File: src/rtl/pc_fetch_unit_if.sv
// Instruction-memory fetch channel between pc_fetch_unit and instruction memory.
//   imem_req   : fetch request, imem_addr valid while high (driven by fetch unit)
//   imem_addr  : 32-bit fetch address (driven by fetch unit)
//   imem_ack   : imem_rdata valid this cycle (driven by memory)
//   imem_rdata : 32-bit fetched instruction word (driven by memory)
// Modports: master = fetch unit side, slave = memory side.
interface pc_fetch_unit_if;
  logic        imem_req;
  logic [31:0] imem_addr;
  logic        imem_ack;
  logic [31:0] imem_rdata;

  modport master (
    output imem_req,
    output imem_addr,
    input  imem_ack,
    input  imem_rdata
  );

  modport slave (
    input  imem_req,
    input  imem_addr,
    output imem_ack,
    output imem_rdata
  );
endinterface

File: src/rtl/pc_fetch_unit.sv
// Program-counter stage: forms the next PC (sequential / branch / JAL / JALR), holds the PC
// register and runs a req/ack fetch handshake to instruction memory. One latched
// instruction per fetch is presented to decode/execute, with stall support.
//
// Ports:
//   clk, rst          : clock (rising edge), synchronous active-high reset
//   branch_sel[1:0]   : [0] conditional branch taken, [1] jump (bit 1 has priority)
//   jalr              : jump is JALR (rs1-based) when 1, JAL when 0
//   imm, rs1_data     : sign-extended immediate, JALR base register
//   stall             : hold current instruction and PC
//   imem              : fetch channel (master modport of pc_fetch_unit_if)
//   inst_out          : latched instruction for decode
//   inst_valid        : inst_out / pc_out valid
//   pc_out, pc_plus4  : PC of inst_out and its link value
//   misalign_trap     : one-cycle pulse on misaligned redirect (0 unless macro set)
//
// Configuration macro: MISALIGN_TRAP_EN
//   defined   : redirect target with bit 1 set sends the PC to TRAP_VEC and pulses
//               misalign_trap for one cycle.
//   undefined : redirect targets are forced word-aligned; misalign_trap is tied low.
module pc_fetch_unit #(
  parameter logic [31:0] RESET_PC = 32'h0000_0000,
  parameter logic [31:0] TRAP_VEC = 32'h0000_0100
) (
  input  logic                   clk,
  input  logic                   rst,
  input  logic [1:0]             branch_sel,
  input  logic                   jalr,
  input  logic [31:0]            imm,
  input  logic [31:0]            rs1_data,
  input  logic                   stall,
  pc_fetch_unit_if.master        imem,
  output logic [31:0]            inst_out,
  output logic                   inst_valid,
  output logic [31:0]            pc_out,
  output logic [31:0]            pc_plus4,
  output logic                   misalign_trap
);

  typedef enum logic [1:0] {
    StIdle,
    StReq,
    StExec
  } state_e;

  state_e      state_q, state_d;
  logic [31:0] pc_q, pc_d;
  logic [31:0] inst_q, inst_d;
  logic        valid_q, valid_d;

  logic [31:0] seq_pc;
  logic [31:0] target;
  logic        redirect;
  logic [31:0] next_pc;
  logic        trap_hit;

  // Target of a taken branch / jump; JALR clears bit 0 of its sum.
  always_comb begin
    seq_pc   = pc_q + 32'd4;
    redirect = (branch_sel != 2'b00);
    if (branch_sel[1] && jalr) begin
      target = (rs1_data + imm) & ~32'h1;
    end else begin
      target = pc_q + imm;
    end
  end

`ifdef MISALIGN_TRAP_EN
  logic trap_q;

  always_comb begin
    trap_hit = 1'b0;
    if (redirect && target[1]) begin
      next_pc  = TRAP_VEC;
      trap_hit = 1'b1;
    end else if (redirect) begin
      next_pc = target;
    end else begin
      next_pc = seq_pc;
    end
  end

  always_ff @(posedge clk) begin
    if (rst) begin
      trap_q <= 1'b0;
    end else begin
      // Pulses only in the cycle after the S_EXEC decision that redirected.
      trap_q <= (state_q == StExec) && !stall && trap_hit;
    end
  end

  assign misalign_trap = trap_q;
`else
  logic unused_trap_vec;

  always_comb begin
    trap_hit = 1'b0;
    next_pc  = redirect ? (target & ~32'h3) : seq_pc;
  end

  assign unused_trap_vec = ^{TRAP_VEC, trap_hit};
  assign misalign_trap   = 1'b0;
`endif

  always_comb begin
    state_d = state_q;
    pc_d    = pc_q;
    inst_d  = inst_q;
    valid_d = valid_q;
    case (state_q)
      StIdle: begin
        state_d = StReq;
      end
      StReq: begin
        // Zero-wait memory may ack in the first request cycle.
        if (imem.imem_ack) begin
          inst_d  = imem.imem_rdata;
          valid_d = 1'b1;
          state_d = StExec;
        end
      end
      StExec: begin
        // Stall wins over a same-cycle redirect; branch_sel is re-read once it drops.
        if (!stall) begin
          pc_d    = next_pc;
          valid_d = 1'b0;
          state_d = StReq;
        end
      end
      default: begin
        state_d = StIdle;
      end
    endcase
  end

  always_ff @(posedge clk) begin
    if (rst) begin
      state_q <= StIdle;
      pc_q    <= RESET_PC;
      inst_q  <= 32'h0;
      valid_q <= 1'b0;
    end else begin
      state_q <= state_d;
      pc_q    <= pc_d;
      inst_q  <= inst_d;
      valid_q <= valid_d;
    end
  end

  assign imem.imem_req  = (state_q == StReq);
  assign imem.imem_addr = pc_q;
  assign inst_out       = inst_q;
  assign inst_valid     = valid_q;
  assign pc_out         = pc_q;
  assign pc_plus4       = seq_pc;

endmodule

File: src/flat_wrapper.sv
// flat-port wrapper written by rule: the top's interface ports become plain ports
module pc_fetch_unit_flat 
#(
  parameter logic [31:0] RESET_PC = 32'h0000_0000,
  parameter logic [31:0] TRAP_VEC = 32'h0000_0100
)
  (clk, rst, branch_sel, jalr, imm, rs1_data, stall, inst_out, inst_valid, pc_out, pc_plus4, misalign_trap, imem_imem_req, imem_imem_addr, imem_imem_ack, imem_imem_rdata);
  pc_fetch_unit_if imem_i ();
  input  logic clk;
  input  logic rst;
  input  logic [1:0] branch_sel;
  input  logic jalr;
  input  logic [31:0] imm;
  input  logic [31:0] rs1_data;
  input  logic stall;
  output logic [31:0] inst_out;
  output logic inst_valid;
  output logic [31:0] pc_out;
  output logic [31:0] pc_plus4;
  output logic misalign_trap;
  output wire logic [$bits(imem_i.imem_req)-1:0] imem_imem_req;
  output wire logic [$bits(imem_i.imem_addr)-1:0] imem_imem_addr;
  input wire logic [$bits(imem_i.imem_ack)-1:0] imem_imem_ack;
  input wire logic [$bits(imem_i.imem_rdata)-1:0] imem_imem_rdata;
  assign imem_imem_req = imem_i.imem_req;
  assign imem_imem_addr = imem_i.imem_addr;
  assign imem_i.imem_ack = imem_imem_ack;
  assign imem_i.imem_rdata = imem_imem_rdata;
  pc_fetch_unit #(.RESET_PC(RESET_PC), .TRAP_VEC(TRAP_VEC)) u_core (.clk(clk), .rst(rst), .branch_sel(branch_sel), .jalr(jalr), .imm(imm), .rs1_data(rs1_data), .stall(stall), .imem(imem_i), .inst_out(inst_out), .inst_valid(inst_valid), .pc_out(pc_out), .pc_plus4(pc_plus4), .misalign_trap(misalign_trap));
endmodule
File: config.mk
export PLATFORM = asap7
export DESIGN_NAME = pc_fetch_unit_flat
export DESIGN_NICKNAME = d
export VERILOG_FILES = /design/src/rtl/pc_fetch_unit_if.sv /design/src/rtl/pc_fetch_unit.sv /design/src/flat_wrapper.sv
export SDC_FILE = /design/constraint.sdc
export NUM_CORES = 1
export LEC_CHECK = 0
export ABC_AREA = 1
export BUFFER_PORTS_ARGS = -buffer_cell BUFx2_ASAP7_75t_R
export CORE_MARGIN = 1
export CORE_UTILIZATION = 30
export CORNER = WC
export DETAILED_ROUTE_END_ITERATION = 7
export PLACE_DENSITY = 0.59
export SETUP_SLACK_MARGIN = 40.0
export SYNTH_ARGS = -nofsm -noshare
export SYNTH_HDL_FRONTEND = slang
export SYNTH_SLANG_ARGS = --single-unit
File: constraint.sdc
# times in ps, capacitances in fF
create_clock -name clk -period 970 [get_ports clk]
set_input_delay 97 -clock clk [delete_from_list [all_inputs] [get_ports clk]]
set_output_delay 97 -clock clk [all_outputs]
set_load 10 [all_outputs]
==> run_results.csv, run 1 <==
group,metric,value,unit
run_status,outcome,"finished clean",
layout,multi_input_area,119,um2
route,drc_errors,0,
worst_setup_path,critPathLaunch,"u_core.imem.imem_addr[3]$_SDFFE_PP0P_",
route,dr.pass1.iters,4,
timing,final_hold_viol_count,0,
timing,setup_violations,0,
worst_setup_path,path_buf_inv,1,
synthesis,yosysTopAreaCell,"NAND2x1",
placed_design,hpwl,3.84,mm
route,avgViaCountPerCell,6.89,
synthesis,yosys_warnings,1,
worst_setup_path,worstSetupPathType,"reg2out",
cts,cts.clk_slew.worst_paths,26,ps
flow_run,max-cap-violations,0,
synthesis,synth_top_area_share,12.8,%
synthesis,synthArstFlopShare,0,%
worst_setup_path,crit_path_cell_trace,"NOR2x2, AND4x2, NAND3x2, NOR2x2, NAND2x2, NOR2x1, NAND2x1, NAND2x1, NAND2x1, BUFx2",
worst_setup_path,cp_top_family,"simple AND/OR/NAND/NOR gates",
cts,cts_setup_buffers,0,
timing,min_period_over_period,75.5,%
timing,timing.final.ws_setup,238,ps
worst_setup_path,cp_num_cells,10,
worst_setup_path,worstPathMaxFanout,8,
die,start_util,30.3,%
worst_setup_path,worstReg2RegEnd,"u_core.imem.imem_addr[24]$_SDFFE_PP0P_",
layout,layout_common_cells,"BUFx2, NAND2x1, INVx1",
global_route,overflow,0,
worst_setup_path,slowest_delay,132,ps
worst_setup_path,r2r_slack,401,ps
timing,tightest_slew,253,ps
layout,diodes,0,
power_and_ir_drop,ir_drop,561,uV
placed_design,preCtsSetupSlack,326,ps
die,core,517,um2
timing,tns,0,ps
layout,final_common_cell,"BUFx2",
route,m4WireLength,488,um
layout,drive_gt1_share,34.8,%
route,vias,12500,
worst_setup_path,slowest_stage,"DFFHQNx1",
route,dr_wl_m3,1.98,mm
synthesis,syn_area,156,um2
timing,slew-limit-headroom,21.1,%
die,row_count,84,
worst_setup_path,cp_data_arrival_time,635,ps
layout,n_fill_cell,2629,
layout,nets,1751,
synthesis,synth_cell_types,31,
global_route,grt_max_degree,44,
worst_setup_path,crit_path_end_kind,"primary output",
cts,clockBufferDepth,2,
synthesis,synthCells,1503,
die,die-height,24.8,um
placed_design,place.gp.congestion,0.602,
global_route,grt_pass1_vias,11500,
route,wl_m2,1.78,mm
cts,cts_buffers,9,
synthesis,ys_ff_latch,65,
cts,cts_max_level,3,
cts,cts_tree,"built",
global_route,track_usage,8.49,%
die,io_pins,234,
route,drt_iter0_drc,170,
layout,postLayoutCoreUtil,33.6,%
placed_design,portBuffers,226,
timing,slew_violations,0,
power_and_ir_drop,leakage,2160,nW
route,routedWlPerCell,2.41,um
synthesis,synthTopCellsByArea,"NAND2x1, DFFHQNx1, OAI21x1",
timing,finClkSkew,5.50,ps
worst_setup_path,r2r_cells,11,
route,totalWireLength,4.39,mm
worst_setup_path,critPathCapture,"pc_plus4[28]",
global_route,grt_first_pass_wirelength,6.47,mm
hold_path,hold_class,"in2reg",
synthesis,synth-main-ff-cell,"DFFHQNx1",
timing,fmax,1370,MHz
worst_setup_path,cp_data_required_time,873,ps
timing,fin_crit,732,ps
synthesis,avgSynthCellArea,0.104,um2
cts,clock-sinks,65,
timing,rsz0062_at_grt,"false",
cts,clock_latency,80,ps
cts,postCtsHoldBufs,0,
worst_setup_path,cp_common_cell,"NAND2x1",
cts,cts_resized,0,
die,die_w,24.8,um
synthesis,seq_area_frac_synth,12.1,%
cts,clock_tree.root_cell,"BUFx8",
worst_setup_path,start_kind,"flip-flop",
worst_setup_path,reg2reg_from,"u_core.imem.imem_addr[3]$_SDFFE_PP0P_",
layout,area_growth,11.0,%
layout,seqCellArea,19.0,um2
route,antenna_left,0,
die,dieArea,617,um2
power_and_ir_drop,power_density,1540,nW/um2
==> final cells by class <==
type                            instances  area share, %
Clock buffer                           11           1.28
Inverter                              224           5.72
Clock inverter                          5          0.411
Sequential cell                        65           10.9
Timing Repair Buffer                  235           9.88
Tap cell                              168           2.82
Multi-Input combinational cell       1106           68.8
Tie cell                                7          0.176
==> logic make-up (layout without fill, tap and decap cells) <==
group           Yosys count  after routing  synth area share (%)
simple gates            495            495                  28.9
other cells               1              7                0.0280
xor+xnor                144            144                  14.8
buf+inv                 331            475                  11.5
compound gates          465            465                  32.5
fa+ha+maj                 2              2                 0.168
flops                    65             65                  12.1
==> state kept, by name, indices dropped and copies added, names as in the netlist <==
register,count
u_core.imem.imem_addr,30
u_core.inst_valid,1
u_core.inst_out,32
u_core.state_q,2
==> how the worst min path moves through the flow <==
| stage | startpoint | to | slack (ps) | cells after the start |
|---|---|---|---|---|
| after floorplan | imem_imem_rdata[0] | u_core.inst_out[0]$_SDFFE_PP0P_ | 114 | 1 |
| after global placement | u_core.inst_valid$_SDFFE_PP0P_ | u_core.inst_valid$_SDFFE_PP0P_ | 122 | 3 |
| after detailed placement | u_core.inst_valid$_SDFFE_PP0P_ | u_core.inst_valid$_SDFFE_PP0P_ | 122 | 3 |
| after CTS | imem_imem_rdata[31] | u_core.inst_out[31]$_SDFFE_PP0P_ | 48 | 2 |
| after global routing | imem_imem_rdata[4] | u_core.inst_out[4]$_SDFFE_PP0P_ | 47 | 2 |
| final | imem_imem_rdata[31] | u_core.inst_out[31]$_SDFFE_PP0P_ | 52 | 2 |
==> through the flow <==
step	std cells	hold WS [ps]	instance area (um2)	power, mW
3_3_place_gp	1805	122	171	0.201
4_1_cts	1821	47.6	174	0.269
5_1_grt	1821	46.9	174	0.276
6_report	1821	52.2	174	0.267
2_1_floorplan	1509	114	157	0.180
3_5_place_dp	1805	122	171	0.201
==> routing by layer <==
metal | GRT usage [%] | vias to the layer above
M3 | 16.0 | 635
M4 | 3.57 | 112
M6 | 0 | 0
M2 | 19.8 | 6801
M7 | 0 | -
M5 | 2.07 | 2
M1 | - | 4988
==> report_power, final <==
group          switching (mW)  internal [mW]
Combinational          0.0796         0.0487
Clock                  0.0291         0.0387
Sequential            0.00180         0.0670
==> synthesized netlist by cell type (13+ instances only) <==
cell type,count
AND2x2,44
AND3x1,16
AO21x1,64
AOI21x1,137
BUFx2,98
DFFHQNx1,65
INVx1,218
NAND2x1,229
NOR2x1,161
NOR3x1,13
OA21x2,112
OAI21x1,149
XNOR2x2,49
XOR2x2,95
(Power assumes the default switching activity.)
==> run 2, diff against run 1 <==
- ABC_AREA: 1 -> 0
- PLACE_DENSITY: 0.59 -> 0.6
- clock period: 970 -> 769 ps (I/O delays scaled with it)
==> run 2 against run 1 <==
Net effect:
- wire length shrank 21%
- design area decreased by 20%
- count of clock-buffer cells in the layout rose by 1
- the run now ends with setup timing unresolved
- critical endpoint is now pc_plus4[31]
- die area down 19%
- worst hold slack got worse by 23 ps
- largest power group unchanged
- clock skew grew 1.6 ps
- via count shrank 19%
==> run_results.csv, run 2 <==
group,metric,value,unit
run_status,outcome,"complete, but fails checks",
run_status,violations,"setup timing",
placed_design,portBuffers,226,
cts,postCtsHoldBufs,0,
synthesis,synth-main-ff-cell,"DFFHQNx1",
synthesis,synthTopCellsByArea,"DFFHQNx1, XNOR2x2, AO21x1",
power_and_ir_drop,power_density,2100,nW/um2
die,dieArea,497,um2
die,core,405,um2
timing,final_hold_viol_count,0,
cts,cts.clk_slew.worst_paths,36,ps
synthesis,syn_area,123,um2
layout,area_growth,12.3,%
global_route,grt_first_pass_wirelength,5.19,mm
power_and_ir_drop,ir_drop,883,uV
cts,cts_max_level,3,
die,die_w,22.3,um
worst_setup_path,start_kind,"flip-flop",
cts,clockBufferDepth,2,
placed_design,place.gp.congestion,0.552,
worst_setup_path,cp_data_arrival_time,718,ps
route,vias,10200,
layout,drive_gt1_share,60.3,%
layout,design_area,139,um2
synthesis,ys_top_cells_by_count,"BUFx2, AO21x1, AND2x2",
placed_design,hpwl,2.81,mm
global_route,grt_pass1_vias,9465,
global_route,overflow,0,
synthesis,synth_top_area_share,15.4,%
timing,fin_crit,795,ps
power_and_ir_drop,totalPowerFinal,291,uW
hold_path,hold_class,"in2reg",
route,antenna_left,0,
die,row_count,74,
cts,clock-sinks,65,
worst_setup_path,cp_data_required_time,692,ps
layout,nets,1320,
timing,min_period_over_period,103,%
worst_setup_path,worstPathMaxFanout,4,
synthesis,seq_area_frac_synth,15.4,%
layout,diodes,0,
cts,cts_buffers,9,
timing,rsz0062_at_grt,"true",
worst_setup_path,slowest_delay,97,ps
route,m4WireLength,310,um
route,drt_iter0_drc,245,
route,drc_errors,0,
power_and_ir_drop,leakage,1910,nW
placed_design,placedInstanceArea,136,um2
route,wl_m2,1.42,mm
timing,finClkSkew,7.10,ps
timing,fmax,1260,MHz
timing,setup_violations,4,
route,dr_wl_m3,1.57,mm
cts,cts_tree,"built",
die,start_util,30.5,%
route,routedWlPerCell,2.53,um
worst_setup_path,worstSetupPathType,"reg2out",
worst_setup_path,path_buf_inv,1,
synthesis,synth_cell_types,36,
synthesis,synthCells,1090,
route,avgViaCountPerCell,7.43,
worst_setup_path,cp_common_cell,"OR5x1",
cts,clock_latency,94,ps
layout,final_common_cell,"BUFx2",
global_route,track_usage,8.19,%
worst_setup_path,cp_top_family,"simple AND/OR/NAND/NOR gates",
layout,postLayoutCoreUtil,34.3,%
die,io_pins,234,
synthesis,yosysMostFrequentCell,"BUFx2",
route,dr.pass1.iters,4,
cts,clock_tree.root_cell,"BUFx4",
global_route,grt_max_degree,36,
flow_run,max-cap-violations,0,
timing,timing.final.ws_setup,-26.2,ps
route,totalWireLength,3.47,mm
timing,slew_violations,0,
layout,largest_register_ffs,32,
timing,tightest_slew,222,ps
worst_setup_path,slowest_stage,"DFFHQNx2",
worst_setup_path,crit_path_cell_trace,"OR5x1, OR4x1, OR5x1, OR3x1, OR5x1, OR4x1, XNOR2x2, BUFx6f",
synthesis,yosysTopAreaCell,"DFFHQNx1",
timing,slew-limit-headroom,30.7,%
synthesis,avgSynthCellArea,0.113,um2
synthesis,synthArstFlopShare,0,%
worst_setup_path,crit_path_end_kind,"primary output",
die,die-height,22.3,um
layout,layout_common_cells,"BUFx2, AO21x1, AND2x2",
synthesis,yosys_warnings,1,
synthesis,ys_ff_latch,65,
-- run 2: cell families after synthesis --
logic type               Yosys count  share of synthesized area, %
AO/OA/AOI/OAI                    340                          30.7
XOR/XNOR                         136                          17.7
adder cells (fa/ha/maj)           43                          4.57
buffers and inverters            228                          11.5
flip-flops                        65                          15.4
other                              1                        0.0354
AND/OR/NAND/NOR                  277                          20.2
-- run 2: repair_timing --
action / in CTS / in global routing
gates resized for setup: 21 / 4
endpoints found under the setup margin: 11 / 11
setup buffers: 3 / 2
pin swaps: 8 / 3
-- run 2: layout make-up --
class,instances,area [um2]
Clock buffer,12,1.55
Clock inverter,3,0.262
Fill cell,2087,266
Inverter,85,3.73
Multi-Input combinational cell,796,90.4
Sequential cell,65,19.0
Tap cell,148,4.32
Tie cell,7,0.306
Timing Repair Buffer,253,19.1
-- run 2: power breakdown --
group          switching [mW]  internal [mW]
clock                  0.0311         0.0311
sequential            0.00182         0.0841
combinational          0.0758         0.0654
total                   0.109          0.181
-- run 2: layer usage --
layer  vias up  global-route usage (%)
M2        5516                    19.0
M3         580                    15.6
M7           -                       0
M1        3954                       -
M4         126                    2.75
M5           2                    2.56
M6           0                       0
-- run 2: path summary, 6_finish.rpt --
| path | cells past startpoint | slack (ps) | startpoint | to |
|---|---|---|---|---|
| setup / recovery | 8 | -26 | u_core.imem.imem_addr[2]$_SDFFE_PP0P_ | pc_plus4[31] |
| hold / removal | 2 | 29 | imem_imem_rdata[31] | u_core.inst_out[31]$_SDFFE_PP0P_ |
| setup reg to reg | 10 | 53 | u_core.imem.imem_addr[2]$_SDFFE_PP0P_ | u_core.imem.imem_addr[31]$_SDFFE_PP0P_ |
| hold reg to reg | 2 | 104 | u_core.inst_valid$_SDFFE_PP0P_ | u_core.inst_valid$_SDFFE_PP0P_ |
-- run 2: stage by stage --
stage | worst slack [ps] | hold WS (ps) | setup TNS (ps) | instances
2_1_floorplan | -99.4 | 91.1 | -217 | 1096
3_3_place_gp | 37.6 | 103 | 0 | 1349
3_5_place_dp | 35.5 | 102 | 0 | 1349
4_1_cts | -31.8 | 22.7 | -75.3 | 1367
5_1_grt | -46.4 | 17.9 | -127 | 1369
6_report | -26.2 | 28.8 | -50.2 | 1369
==> run 3, diff against run 2 <==
- CTS_BUF_LIST: unset -> BUFx2_ASAP7_75t_R BUFx4_ASAP7_75t_R BUFx8_ASAP7_75t_R
- PLACE_DENSITY: 0.6 -> unset
- PLACE_DENSITY_LB_ADDON: unset -> 0.3
==> run 3 against run 2 <==
Net effect:
- the run still ends with setup timing unresolved
- sequential share of layout area barely moved
- worst hold slack got worse by 0.16 ps
- clock power fell by 13%
- non-clock buffer count rose by 6
- first-iteration DRC count rose by 7.3%
- sequential power barely moved
- fmax rose by 1.7%
- largest cell class unchanged
- die area did not move
==> run_results.csv, run 3 (same netlist as run 2, synthesis figures left out) <==
group,metric,value,unit
route,antenna_left,0,
power_and_ir_drop,power_switching,108,uW
worst_setup_path,worstReg2RegEnd,"u_core.imem.imem_addr[31]$_SDFFE_PP0P_",
worst_setup_path,worstPathMaxFanout,3,
global_route,grt_first_pass_wirelength,5.25,mm
cts,clock_tree.root_cell,"BUFx4",
worst_setup_path,r2r_cells,10,
worst_setup_path,r2r_slack,65,ps
layout,area_growth,12.7,%
placed_design,hpwl,2.87,mm
route,drt_iter0_drc,263,
route,m4WireLength,315,um
timing,finClkSkew,7.58,ps
power_and_ir_drop,leakage,1940,nW
die,die_w,22.3,um
global_route,track_usage,8.30,%
worst_setup_path,worstSetupPathType,"reg2out",
hold_path,hold_class,"in2reg",
route,dr_wl_m3,1.63,mm
cts,cts_max_level,3,
timing,slew-limit-headroom,27.4,%
power_and_ir_drop,share_seq_of_total_power,30.4,%
hold_path,hold_depth,2,
timing,fin_crit,782,ps
route,routedWlPerCell,2.56,um
route,drc_errors,0,
die,start_util,30.5,%
worst_setup_path,cp_data_required_time,692,ps
flow_run,max-cap-violations,0,
timing,tightest_slew,232,ps
placed_design,portBuffers,226,
global_route,overflow,0,
placed_design,place.gp.congestion,0.545,
route,dr.pass1.iters,4,
cts,clockBufferDepth,2,
timing,min_period_over_period,102,%
timing,slew_violations,0,
die,die-height,22.3,um
layout,nets,1326,
die,dieArea,497,um2
global_route,grt_max_degree,40,
layout,drive_gt1_share,60.6,%
power_and_ir_drop,power_density,2040,nW/um2
cts,clock_latency,94,ps
global_route,grt_pass1_vias,9352,
run_status,violations,"setup timing",
layout,final_common_cell,"BUFx2",
cts,clock-sinks,65,
hold_path,min_to,"u_core.inst_out[6]$_SDFFE_PP0P_",
power_and_ir_drop,clockPowerShare,19.0,%
power_and_ir_drop,totalPowerFinal,283,uW
route,vias,10200,
power_and_ir_drop,switching_share,38.1,%
timing,timing.final.ws_setup,-12.7,ps
route,avgViaCountPerCell,7.45,
route,totalWireLength,3.52,mm
hold_path,min_from,"imem_imem_rdata[6]",
route,wl_m2,1.44,mm
die,core,405,um2
layout,n_fill_cell,2032,
power_and_ir_drop,p_int,173,uW
timing,rsz0062_at_grt,"true",
worst_setup_path,cp_data_arrival_time,705,ps
layout,diodes,0,
power_and_ir_drop,p_comb_share,50.5,%
cts,cts_buffers,9,
timing,fmax,1280,MHz
worst_setup_path,crit_path_end_kind,"primary output",
timing,setup_violations,3,
run_status,outcome,"complete, but fails checks",
timing,tns,-29.4,ps
power_and_ir_drop,ir_drop,775,uV
die,row_count,74,
die,io_pins,234,
layout,largest_register_ffs,32,
cts,cts_tree,"built",
worst_setup_path,start_kind,"flip-flop",
timing,final_hold_viol_count,0,
layout,postLayoutCoreUtil,34.4,%
cts,cts.clk_slew.worst_paths,35,ps
worst_setup_path,reg2reg_from,"u_core.imem.imem_addr[2]$_SDFFE_PP0P_",
layout,layout_common_cells,"BUFx2, AO21x1, AND2x2",
run 3: cell type report:
class	count	area (um2)	share of cell area, %
Clock buffer	12	1.24	0.891
Tie cell	7	0.306	0.220
Multi-Input combinational cell	796	90.4	65.0
Clock inverter	4	0.335	0.241
Tap cell	148	4.32	3.10
Inverter	85	3.75	2.69
Timing Repair Buffer	259	19.8	14.3
Sequential cell	65	19.0	13.6
run 3: critical path, cell delays in order, from the launching register on:
cell and delay, ps:
DFFHQNx2 96, OR5x1 71, OR4x1 63, OR5x1 84, OR3x1 56, OR5x1 85, OR4x1 67, XNOR2x2 52
BUFx6f 36
run 3: per-layer routing:
metal / global-route usage, % / part of all wire, %
M7: 0 / 0
M6: 0 / 0
M5: 2.05 / 3.6
M4: 2.84 / 8.9
M3: 16.3 / 46
M2: 19.1 / 41
run 3: power groups by stage:
stage / sequential [mW] / combinational [mW] / clock (mW)
after floorplan: 0.0892 / 0.122 / 0
after global placement: 0.0892 / 0.143 / 0
after detailed placement: 0.0893 / 0.143 / 0
after CTS: 0.0862 / 0.144 / 0.0552
after global routing: 0.0863 / 0.149 / 0.0575
final: 0.0862 / 0.143 / 0.0539
run 3: repair_timing:
item | in CTS | in global routing
pin swaps | 8 | 8
endpoints found under the hold margin | 0 | 0
resized for setup | 27 | 11
setup endpoints to repair | 11 | 12
setup buffers | 5 | 6
hold buffers | 0 | 0
run 3: worst max path at each step:
stage / startpoint / end
finish: u_core.imem.imem_addr[2]$_SDFFE_PP0P_ / pc_plus4[31]
global route: u_core.imem.imem_addr[2]$_SDFFE_PP0P_ / pc_plus4[31]
CTS: u_core.imem.imem_addr[2]$_SDFFE_PP0P_ / pc_plus4[31]
detailed placement: u_core.imem.imem_addr[2]$_SDFFE_PP0P_ / pc_plus4[31]
global placement: u_core.imem.imem_addr[2]$_SDFFE_PP0P_ / pc_plus4[31]
floorplan: u_core.imem.imem_addr[2]$_SDFFE_PP0P_ / u_core.imem.imem_addr[31]$_SDFFE_PP0P_
run 3: per-stage QoR:
stage	setup WS, ps	instance area, um2	cells	hold WS [ps]
2_1_floorplan	-99.4	124	1096	91.1
3_3_place_gp	37.0	136	1349	103
3_5_place_dp	33.4	136	1349	104
4_1_cts	-23.2	138	1370	21.9
5_1_grt	-34.6	139	1376	19.1
6_report	-12.7	139	1376	28.7
